[src/rtl/dclcg_pkg.sv]
// -----------------------------------------------------------------------------
// dclcg_pkg
// Shared definitions for the dual-CLCG output combiner.
//   - state_e      : combiner FSM states (idle, warm-up discard, bit generation)
//   - DEF_DATA_W   : default width of each LCG state word
//   - DEF_WORD_W   : default number of random bits per output word
//   - Z_MAX_W      : widest LCG state accepted by calc_z (callers zero-extend)
//   - calc_z()     : Z = (x1 > x2) xor (y1 > y2), unsigned and strict
// -----------------------------------------------------------------------------
package dclcg_pkg;

    localparam int DEF_DATA_W = 4;
    localparam int DEF_WORD_W = 8;
    localparam int Z_MAX_W    = 32;

    typedef enum logic [1:0] {
        ST_IDLE   = 2'd0,
        ST_WARMUP = 2'd1,
        ST_RUN    = 2'd2
    } state_e;

    // Operands arrive zero-extended to Z_MAX_W, so the magnitude compare is
    // unsigned for any DATA_W up to Z_MAX_W. Equal operands compare to 0.
    function automatic logic calc_z(
        input logic [Z_MAX_W-1:0] x1,
        input logic [Z_MAX_W-1:0] x2,
        input logic [Z_MAX_W-1:0] y1,
        input logic [Z_MAX_W-1:0] y2
    );
        logic b;
        logic c;
        b = (x1 > x2);
        c = (y1 > y2);
        return b ^ c;
    endfunction

endpackage

[src/rtl/dclcg_packer.sv]
// -----------------------------------------------------------------------------
// dclcg_packer
// Packs Z bits into WORD_W-bit words and presents them on a valid/ready port.
// The first bit of a word ends up in the MSB.
//
// Ports:
//   clk1        in   system clock, rising edge
//   rst         in   asynchronous active-high reset
//   start       in   low discards the partial word (bit counter + shift reg)
//   z           in   Z bit of the accepted sample
//   z_valid     in   a RUN-state sample was accepted this cycle
//   rnd_ready   in   consumer takes rnd_word
//   stall       out  the final bit of a word cannot be stored yet
//   rnd_word    out  completed random word
//   rnd_valid   out  rnd_word is valid
//   bit_out     out  last Z bit produced
//   bit_strobe  out  one-cycle pulse when bit_out updates
//   word_cnt    out  words loaded into rnd_word since reset (wraps)
// -----------------------------------------------------------------------------
module dclcg_packer
    import dclcg_pkg::*;
#(
    parameter int WORD_W = DEF_WORD_W,
    parameter int CNT_W  = 16
) (
    input  logic              clk1,
    input  logic              rst,
    input  logic              start,
    input  logic              z,
    input  logic              z_valid,
    input  logic              rnd_ready,
    output logic              stall,
    output logic [WORD_W-1:0] rnd_word,
    output logic              rnd_valid,
    output logic              bit_out,
    output logic              bit_strobe,
    output logic [CNT_W-1:0]  word_cnt
);

    localparam int BIT_W = (WORD_W > 2) ? $clog2(WORD_W) : 1;
    localparam logic [BIT_W-1:0] BIT_LAST = BIT_W'(WORD_W - 1);

    // The shift register only holds the WORD_W-1 bits that precede the
    // final bit; the final bit goes straight into rnd_word with them.
    logic [WORD_W-2:0] sh_q,        sh_d;
    logic [BIT_W-1:0]  bit_cnt_q,   bit_cnt_d;
    logic [WORD_W-1:0] rnd_word_q,  rnd_word_d;
    logic              rnd_valid_q, rnd_valid_d;
    logic              bit_out_q,   bit_out_d;
    logic              bit_strobe_q, bit_strobe_d;
    logic [CNT_W-1:0]  word_cnt_q,  word_cnt_d;

    logic              last_bit;
    logic [WORD_W-1:0] full_word;

    assign last_bit  = (bit_cnt_q == BIT_LAST);
    assign full_word = {sh_q, z};

    // The last bit of a word must wait while the previous word is still
    // unread, so it is stalled upstream rather than dropped here.
    assign stall = last_bit & rnd_valid_q & ~rnd_ready;

    always_comb begin
        // NOTE: every variable gets its hold value first so that no path
        // through the branches below leaves it unassigned (no latch).
        sh_d         = sh_q;
        bit_cnt_d    = bit_cnt_q;
        rnd_word_d   = rnd_word_q;
        rnd_valid_d  = rnd_valid_q;
        bit_out_d    = bit_out_q;
        bit_strobe_d = 1'b0;
        word_cnt_d   = word_cnt_q;

        if (rnd_valid_q && rnd_ready) begin
            rnd_valid_d = 1'b0;
        end

        if (!start) begin
            sh_d      = '0;
            bit_cnt_d = '0;
        end else if (z_valid) begin
            bit_out_d    = z;
            bit_strobe_d = 1'b1;
            sh_d         = full_word[WORD_W-2:0];
            if (last_bit) begin
                // A load in the same cycle as a handshake keeps rnd_valid high.
                rnd_word_d  = full_word;
                rnd_valid_d = 1'b1;
                word_cnt_d  = word_cnt_q + 1'b1;
                bit_cnt_d   = '0;
            end else begin
                bit_cnt_d = bit_cnt_q + 1'b1;
            end
        end
    end

    // NOTE: the data registers (shift register, rnd_word) are reset along
    // with the control state so every output is defined the moment rst rises.
    always_ff @(posedge clk1 or posedge rst) begin
        if (rst) begin
            sh_q         <= '0;
            bit_cnt_q    <= '0;
            rnd_word_q   <= '0;
            rnd_valid_q  <= 1'b0;
            bit_out_q    <= 1'b0;
            bit_strobe_q <= 1'b0;
            word_cnt_q   <= '0;
        end else begin
            sh_q         <= sh_d;
            bit_cnt_q    <= bit_cnt_d;
            rnd_word_q   <= rnd_word_d;
            rnd_valid_q  <= rnd_valid_d;
            bit_out_q    <= bit_out_d;
            bit_strobe_q <= bit_strobe_d;
            word_cnt_q   <= word_cnt_d;
        end
    end

    assign rnd_word   = rnd_word_q;
    assign rnd_valid  = rnd_valid_q;
    assign bit_out    = bit_out_q;
    assign bit_strobe = bit_strobe_q;
    assign word_cnt   = word_cnt_q;

endmodule

[src/rtl/dclcg_combiner.sv]
// -----------------------------------------------------------------------------
// dclcg_combiner
// Output stage of the modified dual-CLCG generator. Each accepted sample of
// the four LCG states yields Z = (x1 > x2) xor (y1 > y2); after a warm-up run
// of WARMUP discarded samples, Z bits are packed into WORD_W-bit words.
//
// Ports:
//   clk1          in   system clock, rising edge
//   rst           in   asynchronous active-high reset
//   start         in   level: high = generate, low = return to IDLE
//   sample_valid  in   x1/x2/y1/y2 hold a fresh LCG sample
//   x1, x2        in   CLCG-1 LCG A / LCG B states
//   y1, y2        in   CLCG-2 LCG A / LCG B states
//   sample_ready  out  sample accepted when sample_valid is also high
//   rnd_word      out  completed random word
//   rnd_valid     out  rnd_word is valid
//   rnd_ready     in   consumer takes rnd_word
//   bit_out       out  last Z bit produced
//   bit_strobe    out  one-cycle pulse when bit_out updates
//   word_cnt      out  words loaded since reset
//   busy          out  FSM is not IDLE
// -----------------------------------------------------------------------------
module dclcg_combiner
    import dclcg_pkg::*;
#(
    parameter int DATA_W = DEF_DATA_W,
    parameter int WORD_W = DEF_WORD_W,
    parameter int WARMUP = 4,
    parameter int CNT_W  = 16
) (
    input  logic              clk1,
    input  logic              rst,
    input  logic              start,
    input  logic              sample_valid,
    input  logic [DATA_W-1:0] x1,
    input  logic [DATA_W-1:0] x2,
    input  logic [DATA_W-1:0] y1,
    input  logic [DATA_W-1:0] y2,
    output logic              sample_ready,
    output logic [WORD_W-1:0] rnd_word,
    output logic              rnd_valid,
    input  logic              rnd_ready,
    output logic              bit_out,
    output logic              bit_strobe,
    output logic [CNT_W-1:0]  word_cnt,
    output logic              busy
);

    localparam int WARM_W    = (WARMUP > 1) ? $clog2(WARMUP) : 1;
    localparam int WARM_LAST = (WARMUP > 0) ? (WARMUP - 1) : 0;

    state_e            state_q, state_d;
    logic [WARM_W-1:0] warm_cnt_q, warm_cnt_d;

    logic accept;
    logic z;
    logic z_valid;
    logic stall;

    assign accept = sample_valid & sample_ready;

    assign z = calc_z(Z_MAX_W'(x1), Z_MAX_W'(x2), Z_MAX_W'(y1), Z_MAX_W'(y2));

    // start=0 wins over a same-cycle accept: no bit is recorded.
    assign z_valid = accept & start & (state_q == ST_RUN);

    // State register
    // NOTE: clocked state uses non-blocking assignments so every flop samples
    // its pre-edge inputs; combinational processes use blocking assignments.
    always_ff @(posedge clk1 or posedge rst) begin
        if (rst) begin
            state_q    <= ST_IDLE;
            warm_cnt_q <= '0;
        end else begin
            state_q    <= state_d;
            warm_cnt_q <= warm_cnt_d;
        end
    end

    // Next-state logic, including warm-up progress
    always_comb begin
        state_d    = state_q;
        warm_cnt_d = warm_cnt_q;

        unique case (state_q)
            ST_IDLE: begin
                warm_cnt_d = '0;
                if (start) begin
                    state_d = (WARMUP > 0) ? ST_WARMUP : ST_RUN;
                end
            end

            ST_WARMUP: begin
                if (!start) begin
                    state_d    = ST_IDLE;
                    warm_cnt_d = '0;
                end else if (accept) begin
                    if (warm_cnt_q == WARM_W'(WARM_LAST)) begin
                        state_d    = ST_RUN;
                        warm_cnt_d = '0;
                    end else begin
                        warm_cnt_d = warm_cnt_q + 1'b1;
                    end
                end
            end

            ST_RUN: begin
                if (!start) begin
                    state_d = ST_IDLE;
                end
            end

            default: begin
                state_d    = ST_IDLE;
                warm_cnt_d = '0;
            end
        endcase
    end

    // Output logic
    always_comb begin
        sample_ready = 1'b0;
        busy         = (state_q != ST_IDLE);

        unique case (state_q)
            ST_IDLE:   sample_ready = 1'b0;
            ST_WARMUP: sample_ready = 1'b1;
            ST_RUN:    sample_ready = ~stall;
            default:   sample_ready = 1'b0;
        endcase
    end

    dclcg_packer #(
        .WORD_W (WORD_W),
        .CNT_W  (CNT_W)
    ) u_packer (
        .clk1       (clk1),
        .rst        (rst),
        .start      (start),
        .z          (z),
        .z_valid    (z_valid),
        .rnd_ready  (rnd_ready),
        .stall      (stall),
        .rnd_word   (rnd_word),
        .rnd_valid  (rnd_valid),
        .bit_out    (bit_out),
        .bit_strobe (bit_strobe),
        .word_cnt   (word_cnt)
    );

endmodule

[config.mk]
export PLATFORM = asap7
export DESIGN_NAME = dclcg_combiner
export DESIGN_NICKNAME = d
export VERILOG_FILES = /design/src/rtl/dclcg_pkg.sv /design/src/rtl/dclcg_packer.sv /design/src/rtl/dclcg_combiner.sv
export SDC_FILE = /design/constraint.sdc
export NUM_CORES = 1
export LEC_CHECK = 0
export BUFFER_PORTS_ARGS = -buffer_cell BUFx2_ASAP7_75t_R
export CELL_PAD_IN_SITES_DETAIL_PLACEMENT = 1
export CELL_PAD_IN_SITES_GLOBAL_PLACEMENT = 2
export CORE_ASPECT_RATIO = 2
export CORE_MARGIN = 0.75
export CORE_UTILIZATION = 37
export CORNER = TC
export DETAILED_ROUTE_END_ITERATION = 10
export PLACE_DENSITY = 0.91
export SETUP_SLACK_MARGIN = 15.0
export SKIP_LAST_GASP = 1
export SYNTH_ARGS = -nofsm -noshare
export SYNTH_HDL_FRONTEND = slang
export SYNTH_SLANG_ARGS = --single-unit
[constraint.sdc]
# times in ps, capacitances in fF
create_clock -name clk1 -period 358 [get_ports clk1]
set_clock_uncertainty 10 [all_clocks]
set_input_delay 53.7 -clock clk1 [delete_from_list [all_inputs] [get_ports clk1]]
set_output_delay 53.7 -clock clk1 [all_outputs]
set_load 5 [all_outputs]
==> results of run 1 <==
==> sequential cells by signal (all words and copies together) (netlist names) <==
| name | flops |
|---|---|
| state_q | 2 |
| u_packer.rnd_valid | 1 |
| warm_cnt_q | 2 |
| u_packer.sh_q | 7 |
| u_packer.bit_out | 1 |
| u_packer.rnd_word | 8 |
| u_packer.word_cnt | 16 |
| u_packer.bit_cnt_q | 3 |
| u_packer.bit_strobe | 1 |
==> layout make-up <==
| class | instances | area [µm²] | area share [%] |
|---|---|---|---|
| Clock buffer | 7 | 0.758 | 1.93 |
| Inverter | 50 | 2.19 | 5.56 |
| Sequential cell | 41 | 15.5 | 39.5 |
| Timing Repair Buffer | 55 | 4.08 | 10.4 |
| Multi-Input combinational cell | 106 | 12.3 | 31.1 |
| Tie cell | 41 | 1.79 | 4.56 |
| Tap cell | 94 | 2.74 | 6.96 |
==> where the power goes <==
group          switching [mW]  internal, mW
logic                  0.0121       0.00808
registers            0.000639        0.0780
clock network          0.0409        0.0374
total                  0.0536         0.123
==> layout by cell type (no fill, tap or decap), types with 5 or more instances in the layout <==
cell type	Yosys	routed
NAND2x1	7	7
XNOR2x2	5	5
BUFx2	3	51
OA211x2	6	6
INVx1	50	50
AO21x1	13	13
OR5x1	7	7
BUFx3	2	5
TIEHIx1	1	41
XNOR2x1	9	9
OR4x1	5	5
OA21x2	14	14
BUFx4	0	5
NOR2x1	5	5
DFFASRHQNx1	41	41
==> worst max-delay path: cells and delay by family, from the launching register on <==
family,cells,cell delay (ps)
AND/OR/NAND/NOR,4,186
flip-flops,1,73
XOR/XNOR,1,23
==> through the flow <==
step / hold slack (ps) / util, %
floorplan: 40.3 / -
global placement: 50.6 / 47.7
detailed placement: 49.6 / 47.7
CTS: 12.3 / 48.7
global route: 10.8 / 48.7
finish: 13.5 / 48.7
==> kinds of logic (layout without fill, tap and decap cells) <==
kind of cell	Yosys count	count (layout)	synth area share [%]
AOI/OAI and AO/OA	44	44	15.9
xor gates and xnor gates	16	16	8.82
other	1	41	0.143
DFF	41	41	50.8
and+or+nand+nor	46	46	15.4
buffers and inverters	56	112	8.92
==> path summary, 6_finish.rpt <==
path                                                    endpoint  slack (ps)  cells past startpoint
min in group asynchronous                 state_q[0]$_DFFE_PP0P_          23                      3
worst min register to register      u_packer.rnd_valid$_DFF_PP0_          49                      1
worst max-delay path            u_packer.word_cnt[4]$_DFFE_PP0P_          46                      5
worst min-delay path                u_packer.rnd_valid$_DFF_PP0_          14                      3
worst max register to register  u_packer.word_cnt[4]$_DFFE_PP0P_          46                      5
max in group asynchronous           u_packer.sh_q[0]$_DFFE_PP0P_         277                      3
==> layer usage <==
metal	global-route usage (%)	up-vias	part of all wire (%)
M7	0	-	0
M6	0	0	0
M5	3.31	0	4.5
M4	1.69	24	5.3
M3	15.8	83	58
M2	12.4	1164	32
M1	-	802	-
==> results.json, run 1 <==
{
  "drt-initial-drc-count": 31,
  "yosys-top-cells-count": "INVx1 (50), DFFASRHQNx1 (41), OA21x2 (14)",
  "cap_violations": 0,
  "cpPeakStageDelay_ps": 73,
  "postCtsResizedCells": 0,
  "tns_ps": 0,
  "worstHoldStart": "rnd_ready",
  "worstPathMaxFanout": 19,
  "routabilityCongestion": 0.492,
  "cts_buffer_depth": 2,
  "tightest_slew_ps": 131,
  "ant_nets": 0,
  "area_delta_synth_final_pct": 28.8,
  "setup_viol": 0,
  "synth_area_leaders": "DFFASRHQNx1 (51%), INVx1 (7.2%), XNOR2x1 (5.2%)",
  "die_h_um": 14.4,
  "insertion_delay_ps": 56,
  "place_inst": 386,
  "dpl_cell_area_um2": 38.5,
  "path_clk_slew_ps": 22,
  "synth-seq-area-share_pct": 50.8,
  "fp.coreArea_um2": 80.9,
  "wl_m4_um": 31,
  "min_path_type": "input port to flip-flop",
  "synthDistinctLibCells": 33,
  "grt_overflow": 0,
  "antenna_cells": 0,
  "static-leakage-power_nw": 28.9,
  "max_freq_ghz": 3.20,
  "drive_above_1_share_pct": 34.3,
  "yosysTopAreaCell": "DFFASRHQNx1",
  "p_total_uw": 177,
  "critical_path.cell_chain": "OR5x1, AND5x2, NAND2x2, OR5x1, XNOR2x1",
  "cts_max_level": 2,
  "hold_viol": 0,
  "clkSinkCount": 41,
  "end_kind": "flip-flop",
  "ys.flop_type": "DFFASRHQNx1",
  "grt_max_degree": 42,
  "rsz0062_at_grt": "no",
  "power_density_nw_per_um2": 4500,
  "m2Wirelength_um": 185,
  "finalNonFillerCells": 394,
  "cts_made_buffers": 5,
  "die-area_um2": 114,
  "ios": 50,
  "remaining_drc_errors": 0,
  "synth_top_cell_area_share_pct": 50.8,
  "final_nets": 321,
  "crit_start": "u_packer.bit_cnt_q[1]$_DFFE_PP0P_",
  "yosysWarnings": 1,
  "wl_per_cell_um": 1.48,
  "cp_common_cell": "OR5x1",
  "fillers": 577,
  "fin_crit_sh_pct": 87.2,
  "holdBufCountCts": 1,
  "slew_viol_final": 0,
  "hpwl_um": 459,
  "crit_path_start_kind": "flip-flop",
  "fp-row-count": 47,
  "grt_pass1_wl_um": 980,
  "io_buffers": 49,
  "min_period_ps": 312,
  "syn_inst": 204,
  "synth_async_sr_flop_share_pct": 100,
  "cts_setup_buffers": 0,
  "stdcell_area_um2": 39.4,
  "m3_length_um": 339,
  "cts_tree": "built",
  "cts_root_buffer": "BUFx4",
  "worst_path_max_delay_cell": "DFFASRHQNx1",
  "fin_ws_ps": 46.0,
  "die_w_um": 7.93,
  "grt_pass1_vias": 2200,
  "syn_area_per_cell_um2": 0.150,
  "drt_wl_total_um": 583,
  "vdd_drop_max_uv": 1680,
  "grt_use_total_pct": 6.89,
  "synth_most_common_cell": "INVx1",
  "path_class": "flip-flop to flip-flop",
  "slew_headroom_pct": 59.0,
  "r2r_start": "u_packer.bit_cnt_q[1]$_DFFE_PP0P_",
  "synth_seq_cells": 41,
  "first_pass_iters": 2,
  "crit_required_ps": 386,
  "status": "complete, no violations",
  "critPathArrivalTime_ps": 340,
  "post-place-ws_ps": 43.8,
  "via_per_inst": 5.26,
  "synth_area_um2": 30.6,
  "vias": 2073,
  "start_util_pct": 37.8
}
Note: power is estimated with default switching activity, not from simulation.
==> inputs of run 2 (changes only) <==
- ABC_AREA: unset -> 1
- CAP_MARGIN: unset -> 20
- PLACE_DENSITY: 0.91 -> 0.9
==> run 2 against run 1 <==
  * Clock-buffer cell count rose by 1
  * Clock power increased by 24%
  * Total power grew 68%
  * Final cell count is 22% higher
  * Critical path depth unchanged
  * Fmax shrank 0.86%
  * Die area up 20%
  * Routed wire length is 17% higher
  * Critical endpoint is now sample_ready
  * Largest cell class is now multi-input gates
  * Largest power group unchanged
==> results.json, run 2 <==
{
  "status": "complete, no violations",
  "drt-initial-drc-count": 20,
  "post-route-util_pct": 47.0,
  "path_clk_slew_ps": 23,
  "dpl_cell_area_um2": 46.1,
  "insertion_delay_ps": 58,
  "m3_length_um": 401,
  "fp-row-count": 52,
  "switchingPower_uw": 113,
  "hold_viol": 0,
  "drive_above_1_share_pct": 26.5,
  "ios": 50,
  "holdBufCountCts": 0,
  "synthDistinctLibCells": 25,
  "remaining_drc_errors": 0,
  "synth_area_leaders": "DFFASRHQNx1 (41%), NAND2x1 (14%), OAI21x1 (9.2%)",
  "synth_async_sr_flop_share_pct": 100,
  "clkSinkCount": 41,
  "slew_viol_final": 0,
  "hold_depth": 2,
  "postCtsResizedCells": 0,
  "critPathArrivalTime_ps": 251,
  "swShare_pct": 37.9,
  "crit_required_ps": 294,
  "syn_inst": 282,
  "synth_top_cell_area_share_pct": 41.0,
  "start_util_pct": 37.9,
  "yosys-top-cells-count": "NAND2x1 (62), INVx1 (45), DFFASRHQNx1 (41)",
  "routabilityCongestion": 0.539,
  "worstHoldEndpoint": "u_packer.bit_cnt_q[0]$_DFFE_PP0P_",
  "power_density_nw_per_um2": 6320,
  "seq_power_share_pct": 37.0,
  "antenna_cells": 0,
  "tightest_slew_ps": 141,
  "syn_area_per_cell_um2": 0.135,
  "first_pass_iters": 2,
  "finalNonFillerCells": 481,
  "synth_comb_area_leader": "simple AND/OR/NAND/NOR gates",
  "crit_path_start_kind": "flip-flop",
  "die_h_um": 15.8,
  "fp.coreArea_um2": 100,
  "die_w_um": 8.66,
  "rsz0062_at_grt": "no",
  "layout_common_cells": "NAND2x1 (62), BUFx2 (50), INVx1 (45), DFFASRHQNx1 (41), TIEHIx1 (41)",
  "cts_tree": "built",
  "min_path_type": "input port to flip-flop",
  "synth_seq_cells": 41,
  "grt_use_total_pct": 6.56,
  "synth-seq-area-share_pct": 41.0,
  "synth_xor_area_share_pct": 6.76,
  "die-area_um2": 137,
  "hpwl_um": 555,
  "cts_made_buffers": 5,
  "stdcell_area_um2": 47.1,
  "yosysTopAreaCell": "DFFASRHQNx1",
  "ant_nets": 0,
  "area_delta_synth_final_pct": 24.1,
  "synth_most_common_cell": "NAND2x1",
  "vias": 2434,
  "max_freq_ghz": 3.18,
  "grt_pass1_vias": 2578,
  "wl_m4_um": 29,
  "fin_crit_sh_pct": 87.9,
  "rr_worst_depth": 9,
  "grt_overflow": 0,
  "m2Wirelength_um": 224,
  "post-place-ws_ps": 51.4,
  "slew_headroom_pct": 56.0,
  "worstPathMaxFanout": 5,
  "tns_ps": 0,
  "combPwrFrac_pct": 30.4,
  "largest_register_ffs": 16,
  "fillers": 723,
  "vdd_drop_max_uv": 1940,
  "cts_buffer_depth": 2,
  "cts_root_buffer": "BUFx4",
  "fin_ws_ps": 43.2,
  "synth_fa_ha_area_share_pct": 0,
  "io_buffers": 49,
  "fin_hold_ws_ps": 15.1,
  "layout_commonest_cell": "NAND2x1",
  "yosysWarnings": 1,
  "cts_max_level": 2,
  "place_inst": 473,
  "clockPowerShare_pct": 32.6,
  "grt_max_degree": 42,
  "cts_setup_buffers": 0,
  "p_int_uw": 185,
  "rrSetupSlack_ps": 52,
  "p_total_uw": 297,
  "cap_violations": 0,
  "r2r_start": "state_q[1]$_DFFE_PP0P_",
  "synth_area_um2": 37.9,
  "yosys.area_share.simple_pct": 29.5,
  "grt_pass1_wl_um": 1150,
  "ys.flop_type": "DFFASRHQNx1",
  "end_kind": "output port",
  "static-leakage-power_nw": 35.5,
  "wl_per_cell_um": 1.42,
  "via_per_inst": 5.06,
  "worstHoldStart": "start",
  "min_period_ps": 315,
  "final_nets": 397,
  "reg2reg_to": "u_packer.rnd_word[0]$_DFFE_PP0P_",
  "setup_viol": 0,
  "synth_compound_area_share_pct": 14.0,
  "path_class": "flip-flop to output port",
  "drt_wl_total_um": 682
}
[run 2: worst max-delay path: stages, from the launching register on]
cell and delay (ps):
DFFASRHQNx1 85, NOR2x2 30, NAND2x2 18, OAI21x1 15, NAND2x1 15, BUFx2 29
[run 2: logic make-up after synthesis]
logic type	count (synthesis)
DFF	41
xor gates and xnor gates	16
other	1
AOI/OAI and AO/OA	46
buffers and inverters	62
and+or+nand+nor	116
[run 2: power groups by stage]
stage | registers (mW) | logic, mW | clock network [mW]
detailed placement | 0.113 | 0.0914 | 0
floorplan | 0.112 | 0.0726 | 0
CTS | 0.110 | 0.0917 | 0.0981
global route | 0.111 | 0.0958 | 0.103
finish | 0.110 | 0.0904 | 0.0968
global placement | 0.113 | 0.0905 | 0
[run 2: cell type report]
class | count | area, µm² | area share [%]
timing repair buffer | 54 | 4.07 | 8.64
multi-input combinational | 178 | 19.1 | 40.5
tap | 104 | 3.03 | 6.44
tie | 41 | 1.79 | 3.81
inverter | 55 | 2.57 | 5.45
clock buffer | 8 | 0.991 | 2.11
sequential | 41 | 15.5 | 33.0
[run 2: how the worst max path moves through the flow]
stage	start	to	slack, ps	depth (start not counted)
detailed placement	state_q[1]$_DFFE_PP0P_	u_packer.word_cnt[12]$_DFFE_PP0P_	51	9
CTS	u_packer.bit_cnt_q[0]$_DFFE_PP0P_	sample_ready	41	5
global placement	state_q[1]$_DFFE_PP0P_	u_packer.rnd_word[0]$_DFFE_PP0P_	59	9
floorplan	state_q[0]$_DFFE_PP0P_	u_packer.word_cnt[3]$_DFFE_PP0P_	58	8
global route	u_packer.bit_cnt_q[0]$_DFFE_PP0P_	sample_ready	32	5
finish	u_packer.bit_cnt_q[0]$_DFFE_PP0P_	sample_ready	43	5
[run 2: per-layer routing]
| layer | track usage, % | share of wire [%] |
|---|---|---|
| M2 | 10.9 | 33 |
| M5 | 2.44 | 3.8 |
| M7 | 0 | 0 |
| M6 | 0 | 0 |
| M4 | 1.69 | 4.3 |
| M3 | 16.3 | 59 |
